--- config.mk ---
export PLATFORM = asap7
export DESIGN_NAME = ternary_seq_ctrl_flat
export DESIGN_NICKNAME = d
export VERILOG_FILES = /design/src/rtl/ternary_seq_ctrl_if.sv /design/src/rtl/ternary_seq_ctrl.sv /design/src/flat_wrapper.sv
export SDC_FILE = /design/constraint.sdc
export NUM_CORES = 1
export LEC_CHECK = 0
export ABC_AREA = 1
export BUFFER_PORTS_ARGS = -buffer_cell BUFx2_ASAP7_75t_R
export CORE_UTILIZATION = 39
export CORNER = TC
export DETAILED_ROUTE_END_ITERATION = 10
export PLACE_DENSITY = 0.65
export RECOVER_POWER = 100
export REMOVE_ABC_BUFFERS = 1
export SLEW_MARGIN = 20
export SYNTH_ARGS = -nofsm -noshare
export SYNTH_HDL_FRONTEND = slang
export SYNTH_SLANG_ARGS = --single-unit
--- constraint.sdc ---
# times in ps, capacitances in fF
create_clock -name clk -period 378 [get_ports clk]
set_input_delay 75.6 -clock clk [delete_from_list [all_inputs] [get_ports clk]]
set_output_delay 75.6 -clock clk [all_outputs]
set_load 2 [all_outputs]
--- src/rtl/ternary_seq_ctrl_if.sv ---
// Command, loader and MAC-array signals of the ternary sequencing controller.
// master = command/loader side, slave = the controller itself.
interface ternary_seq_ctrl_if;
    logic       ena;
    logic       cmd_load;
    logic       cmd_run;
    logic [6:0] cfg_param;
    logic [6:0] ld_param;
    logic       ld_ena;
    logic       ld_done;
    logic       weights_valid;
    logic       mac_en;
    logic [2:0] mac_col;
    logic       out_valid;
    logic [2:0] out_idx;
    logic       out_last;
    logic       busy;
    logic       err;

    modport master (
        output ena, cmd_load, cmd_run, cfg_param, ld_done,
        input  ld_param, ld_ena, weights_valid, mac_en, mac_col,
               out_valid, out_idx, out_last, busy, err
    );

    modport slave (
        input  ena, cmd_load, cmd_run, cfg_param, ld_done,
        output ld_param, ld_ena, weights_valid, mac_en, mac_col,
               out_valid, out_idx, out_last, busy, err
    );
endinterface

--- src/rtl/ternary_seq_ctrl.sv ---
// Sequencing controller: drives the weight loader for 2N beats, confirms completion,
// then steps the MAC array through N columns with a MAC_LAT-deep result strobe pipeline.
module ternary_seq_ctrl #(
    parameter int MAX_IN_LEN  = 16,
    parameter int MAX_OUT_LEN = 8,
    parameter int MAC_LAT     = 1
) (
    input logic               clk,
    input logic               rst_n,
    ternary_seq_ctrl_if.slave bus
);
    localparam int COL_W = $clog2(MAX_OUT_LEN);
    localparam int CFG_W = $clog2(MAX_IN_LEN) + COL_W;

    localparam logic [2:0] S_IDLE   = 3'd0;
    localparam logic [2:0] S_LOAD   = 3'd1;
    localparam logic [2:0] S_WAIT   = 3'd2;
    localparam logic [2:0] S_SETTLE = 3'd3;
    localparam logic [2:0] S_READY  = 3'd4;
    localparam logic [2:0] S_RUN    = 3'd5;
    localparam logic [2:0] S_DRAIN  = 3'd6;

    logic [2:0]       state;
    logic [CFG_W-1:0] cfg_q;
    logic [COL_W:0]   beat;
    logic [COL_W-1:0] col;
    logic [1:0]       wait_cnt;
    logic [1:0]       drain_cnt;
    logic             wv_q;
    logic             err_q;
    // Each stage holds {valid, last, column}
    logic [COL_W+1:0] pipe [MAC_LAT];

    logic [COL_W-1:0] last_col;
    logic             busy_st;
    logic             run_now;
    logic             last_now;
    logic [COL_W+1:0] pipe_in;
    logic             abort;
    logic             cmd_err;
    logic             timeout;

    assign last_col = cfg_q[COL_W-1:0];
    assign busy_st  = (state == S_LOAD) || (state == S_WAIT) || (state == S_SETTLE) ||
                      (state == S_RUN)  || (state == S_DRAIN);
    assign run_now  = (state == S_RUN);
    assign last_now = run_now && (col == last_col);
    assign pipe_in  = {run_now, last_now, run_now ? col : '0};

    // Dropping ena while busy aborts; commands only count while ena is high
    assign abort    = busy_st && !bus.ena;
    assign cmd_err  = bus.ena && ((busy_st && (bus.cmd_load || bus.cmd_run)) ||
                                  ((state == S_IDLE) && bus.cmd_run) ||
                                  ((state == S_READY) && bus.cmd_load && bus.cmd_run));
    assign timeout  = (state == S_WAIT) && bus.ena && !bus.ld_done && (wait_cnt == 2'd3);

    always_ff @(posedge clk or negedge rst_n) begin
        if (!rst_n) begin
            state     <= S_IDLE;
            cfg_q     <= '0;
            beat      <= '0;
            col       <= '0;
            wait_cnt  <= '0;
            drain_cnt <= '0;
            wv_q      <= 1'b0;
            err_q     <= 1'b0;
            for (int i = 0; i < MAC_LAT; i++) pipe[i] <= '0;
        end else begin
            err_q   <= abort || cmd_err || timeout;
            pipe[0] <= pipe_in;
            for (int i = 1; i < MAC_LAT; i++) pipe[i] <= pipe[i-1];

            if (abort) begin
                state <= S_IDLE;
                wv_q  <= 1'b0;
                for (int i = 0; i < MAC_LAT; i++) pipe[i] <= '0;
            end else begin
                case (state)
                    S_IDLE: begin
                        if (bus.ena && bus.cmd_load) begin
                            cfg_q <= bus.cfg_param;
                            beat  <= '0;
                            state <= S_LOAD;
                        end
                    end
                    // Two beats (MSB and LSB plane) per output column
                    S_LOAD: begin
                        if (beat == {last_col, 1'b1}) begin
                            wait_cnt <= '0;
                            state    <= S_WAIT;
                        end else begin
                            beat <= beat + 1'b1;
                        end
                    end
                    S_WAIT: begin
                        if (bus.ld_done) begin
                            state <= S_SETTLE;
                        end else if (wait_cnt == 2'd3) begin
                            state <= S_IDLE;
                        end else begin
                            wait_cnt <= wait_cnt + 1'b1;
                        end
                    end
                    S_SETTLE: begin
                        wv_q  <= 1'b1;
                        state <= S_READY;
                    end
                    S_READY: begin
                        if (bus.ena && bus.cmd_load) begin
                            cfg_q <= bus.cfg_param;
                            beat  <= '0;
                            wv_q  <= 1'b0;
                            state <= S_LOAD;
                        end else if (bus.ena && bus.cmd_run) begin
                            col   <= '0;
                            state <= S_RUN;
                        end
                    end
                    S_RUN: begin
                        if (col == last_col) begin
                            drain_cnt <= '0;
                            state     <= S_DRAIN;
                        end else begin
                            col <= col + 1'b1;
                        end
                    end
                    S_DRAIN: begin
                        if (drain_cnt == 2'(MAC_LAT - 1)) begin
                            state <= S_READY;
                        end else begin
                            drain_cnt <= drain_cnt + 1'b1;
                        end
                    end
                    default: state <= S_IDLE;
                endcase
            end
        end
    end

    assign bus.ld_param      = cfg_q;
    assign bus.ld_ena        = (state == S_LOAD);
    assign bus.weights_valid = wv_q;
    assign bus.mac_en        = run_now;
    assign bus.mac_col       = pipe_in[COL_W-1:0];
    assign bus.out_valid     = pipe[MAC_LAT-1][COL_W+1];
    assign bus.out_last      = pipe[MAC_LAT-1][COL_W];
    assign bus.out_idx       = pipe[MAC_LAT-1][COL_W-1:0];
    assign bus.busy          = busy_st;
    assign bus.err           = err_q;
endmodule

--- src/flat_wrapper.sv ---
// flat-port wrapper written by rule: the top's interface ports become plain ports
module ternary_seq_ctrl_flat 
#(
    parameter int MAX_IN_LEN  = 16,
    parameter int MAX_OUT_LEN = 8,
    parameter int MAC_LAT     = 1
)
  (clk, rst_n, bus_ena, bus_cmd_load, bus_cmd_run, bus_cfg_param, bus_ld_done, bus_ld_param, bus_ld_ena, bus_weights_valid, bus_mac_en, bus_mac_col, bus_out_valid, bus_out_idx, bus_out_last, bus_busy, bus_err);
  ternary_seq_ctrl_if bus_i ();
  input logic clk;
  input logic rst_n;
  input wire logic [$bits(bus_i.ena)-1:0] bus_ena;
  input wire logic [$bits(bus_i.cmd_load)-1:0] bus_cmd_load;
  input wire logic [$bits(bus_i.cmd_run)-1:0] bus_cmd_run;
  input wire logic [$bits(bus_i.cfg_param)-1:0] bus_cfg_param;
  input wire logic [$bits(bus_i.ld_done)-1:0] bus_ld_done;
  output wire logic [$bits(bus_i.ld_param)-1:0] bus_ld_param;
  output wire logic [$bits(bus_i.ld_ena)-1:0] bus_ld_ena;
  output wire logic [$bits(bus_i.weights_valid)-1:0] bus_weights_valid;
  output wire logic [$bits(bus_i.mac_en)-1:0] bus_mac_en;
  output wire logic [$bits(bus_i.mac_col)-1:0] bus_mac_col;
  output wire logic [$bits(bus_i.out_valid)-1:0] bus_out_valid;
  output wire logic [$bits(bus_i.out_idx)-1:0] bus_out_idx;
  output wire logic [$bits(bus_i.out_last)-1:0] bus_out_last;
  output wire logic [$bits(bus_i.busy)-1:0] bus_busy;
  output wire logic [$bits(bus_i.err)-1:0] bus_err;
  assign bus_i.ena = bus_ena;
  assign bus_i.cmd_load = bus_cmd_load;
  assign bus_i.cmd_run = bus_cmd_run;
  assign bus_i.cfg_param = bus_cfg_param;
  assign bus_i.ld_done = bus_ld_done;
  assign bus_ld_param = bus_i.ld_param;
  assign bus_ld_ena = bus_i.ld_ena;
  assign bus_weights_valid = bus_i.weights_valid;
  assign bus_mac_en = bus_i.mac_en;
  assign bus_mac_col = bus_i.mac_col;
  assign bus_out_valid = bus_i.out_valid;
  assign bus_out_idx = bus_i.out_idx;
  assign bus_out_last = bus_i.out_last;
  assign bus_busy = bus_i.busy;
  assign bus_err = bus_i.err;
  ternary_seq_ctrl #(.MAX_IN_LEN(MAX_IN_LEN), .MAX_OUT_LEN(MAX_OUT_LEN), .MAC_LAT(MAC_LAT)) u_core (.clk(clk), .rst_n(rst_n), .bus(bus_i));
endmodule
==> results.sh <==
export IMPL_run_status="complete, no violations"
export IMPL_rsz0062_at_grt="false"
export IMPL_peakVddDrop_uv=2728
export IMPL_period_share=0.9390
export IMPL_slowest_delay_ps=97
export IMPL_grt_pass1_vias=1818
export IMPL_clk_pin_slew_ps=48
export IMPL_synth_distinct_cells=28
export IMPL_hold_worst_slack_ps=35.14
export IMPL_fin_crit_ps=355.0
export IMPL_cp_slowest_cell="DFFASRHQNx1"
export IMPL_slew_headroom=0.6124
export IMPL_worst_setup_path_start_kind="flip-flop"
export IMPL_fmax_mhz=2817
export IMPL_grt_usage=0.05947
export IMPL_netlist_area_um2=28.23
export IMPL_final_setup_tns_ps=0
export IMPL_die_x_um=10.51
export IMPL_fillCellCount=426
export IMPL_post_route_util=0.4674
export IMPL_synth_top_area_frac=0.3760
export IMPL_post_place_ws_ps=67.39
export IMPL_drt_wl_total_um=515
export IMPL_place_congestion=0.5317
export IMPL_syn_instance_count=214
export IMPL_core_um2=70.96
export IMPL_grt_pass1_wl_um=842
export IMPL_diodes=0
export IMPL_post_route_drc_count=0
export IMPL_dp_hpwl_um=413.7
export IMPL_yosysWarnings=1
export IMPL_crit_chain="INVx2, AO21x2, NAND2x1, BUFx2"
export IMPL_cts_max_level=1
export IMPL_min_path_type="in -> async"
export IMPL_fp_dieArea_um2=110.4
export IMPL_worstSetupEndpointType="output port"
export IMPL_post_cts_resized=0
export IMPL_viasPerCell=5.713
export IMPL_cts_hold_buf=0
export IMPL_slew_violations=0
export IMPL_avgSynthCellArea_um2=0.1319
export IMPL_area_delta_synth_final_pct=17.51
export IMPL_route_vias_total=1908
export IMPL_crit_required_ps=302
export IMPL_cts_sinks=28
export IMPL_cts_setup_buffers=0
export IMPL_ys_ff_latch=28
export IMPL_cellLeakagePower_nw=22.33
export IMPL_p_per_area_mw_per_mm2=14130
export IMPL_arrival_ps=279
export IMPL_setup_slack_ps=23.05
export IMPL_yosysTopAreaCell="DFFASRHQNx1"
export IMPL_cp_max_fo=10
export IMPL_firstDrtPassIters=4
export IMPL_worstSkewPairLatency_ps=52
export IMPL_drive_gt1_frac=0.2794
export IMPL_drtIter0Drc=18
export IMPL_rows=31
export IMPL_skew_ps=6.132
export IMPL_ant_nets=0
export IMPL_worstMarginPinSlew_ps=124.0
export IMPL_grt_max_degree=29
export IMPL_maxCapViolations=0
export IMPL_clock_tree_root_cell="BUFx2"
export IMPL_synthTopCellsByArea="DFFASRHQNx1, OAI21x1, AND3x1"
export IMPL_num_io_pins=33
export IMPL_nets=287
export IMPL_numCtsBuffers=3
export IMPL_setup_viol=0
export IMPL_yosysSeqAreaShare=0.3760
export IMPL_start_util=0.3978
export IMPL_cts_tree="done"
export IMPL_grt_ovfl_total=0
export IMPL_wl_per_cell_um=1.542
export IMPL_finalHoldViolations=0
export IMPL_port_buffers=32
export IMPL_clock_path_buffers=2
export IMPL_die_height_um=10.51
export IMPL_worst_setup_path_type="reg -> out"
## power breakdown
| group | internal, mW | total, mW | switching (mW) |
|---|---|---|---|
| Sequential | 0.110 | 0.146 | 0.0357 |
| Combinational | 0.122 | 0.289 | 0.167 |
| Clock | 0.00837 | 0.0337 | 0.0254 |
| Total | 0.241 | 0.469 | 0.228 |
## Yosys cell counts
cell         instances
AO21x1              11
BUFx2                4
OA211x2              1
NAND2x1             17
NOR2x1              19
DFFASRHQNx1         28
AO21x2               3
XNOR2x2              4
OAI21x1             20
INVx2                5
NAND3x1              8
AND3x1              20
AOI21x1              7
AND2x4               1
INVx3                1
TIEHIx1              1
NOR2x2               3
INVx1               27
XOR2x2               6
AND2x2               6
NAND2x2              2
INVx4                1
OR2x2                3
AND4x1               1
OR3x1                5
BUFx6f               1
NOR3x1               1
OA21x2               8
## routing by layer
| metal | wire [um] | share of wire | global-route usage | vias up |
|---|---|---|---|---|
| M1 | - | - | - | 777 |
| M2 | 214 | 0.42 | 0.1393 | 1043 |
| M3 | 247 | 0.48 | 0.1175 | 63 |
| M4 | 26 | 0.050 | 0.01139 | 25 |
| M5 | 26 | 0.050 | 0.02180 | 0 |
| M6 | 0 | 0 | 0 | 0 |
| M7 | 0 | 0 | 0 | - |
## worst paths after layout
| kind | from | end | slack [ps] | cells past startpoint |
|---|---|---|---|---|
| worst max register to register | u_core.state[2]$_DFFE_PN0P_ | u_core.beat[1]$_DFFE_PN0P_ | 32 | 8 |
| worst max-delay path | u_core.state[2]$_DFFE_PN0P_ | bus_busy | 23 | 4 |
| max in group asynchronous | rst_n | u_core.wait_cnt[0]$_DFFE_PN0P_ | 313 | 1 |
| worst min-delay path | rst_n | u_core.bus.ld_param[3]$_DFFE_PN0P_ | 35 | 1 |
| worst min register to register | u_core.beat[2]$_DFFE_PN0P_ | u_core.beat[2]$_DFFE_PN0P_ | 66 | 1 |
| min in group clk | bus_ena | u_core.pipe[2]$_DFF_PN0_ | 48 | 2 |
## registers in the layout, summed over array words and instances (netlist names)
signal,count
u_core.state,3
u_core.pipe,5
u_core.bus.err,1
u_core.wait_cnt,2
u_core.bus.ld_param,7
u_core.drain_cnt,2
u_core.beat,4
u_core.bus.weights_valid,1
u_core.col,3
## placed cells by master (no fill, tap or decap), drive strengths merged, types with 3 or more instances in the layout
master | Yosys | routed
AND2 | 7 | 7
AND3 | 20 | 20
AO21 | 14 | 14
AOI21 | 7 | 7
BUF | 5 | 36
DFFASRHQN | 28 | 28
INV | 34 | 34
NAND2 | 19 | 19
NAND3 | 8 | 8
NOR2 | 22 | 22
OA21 | 8 | 8
OAI21 | 20 | 20
OR2 | 3 | 3
OR3 | 5 | 5
TIEHI | 1 | 28
XNOR2 | 4 | 4
XOR2 | 6 | 6
## cell type report
cell class                      instances  area [um2]  share of cell area
Tie cell                               28       1.225             0.03692
Clock buffer                            3      0.2187            0.006593
Timing Repair Buffer                   33       2.420             0.07297
Tap cell                               62       1.808             0.05451
Inverter                               34       1.618             0.04879
Multi-Input combinational cell        146       15.27              0.4602
Sequential cell                        28       10.61              0.3200
## critical path: cells and delay by family, from the launching register on
family | cells | cell delay (ps)
flip-flops | 1 | 97
buffers and inverters | 2 | 66
AO/OA/AOI/OAI | 1 | 42
AND/OR/NAND/NOR | 1 | 20
## per-stage QoR
step                      instance area [um2]  cells  total power, mW
after floorplan                         28.97    236           0.3928
after global placement                  33.20    331           0.4457
after detailed placement                33.20    331           0.4466
after CTS                               33.42    334           0.4786
after global routing                    33.17    334           0.4907
final                                   33.17    334           0.4688
## cells by family after synthesis
kind of cell,share of synthesized area
xor gates and xnor gates,0.05682
other,0.001550
and+or+nand+nor,0.3027
DFF,0.3760
buffers and inverters,0.07335
AOI/OAI and AO/OA,0.1896
Power figures use the tool's default switching activity.
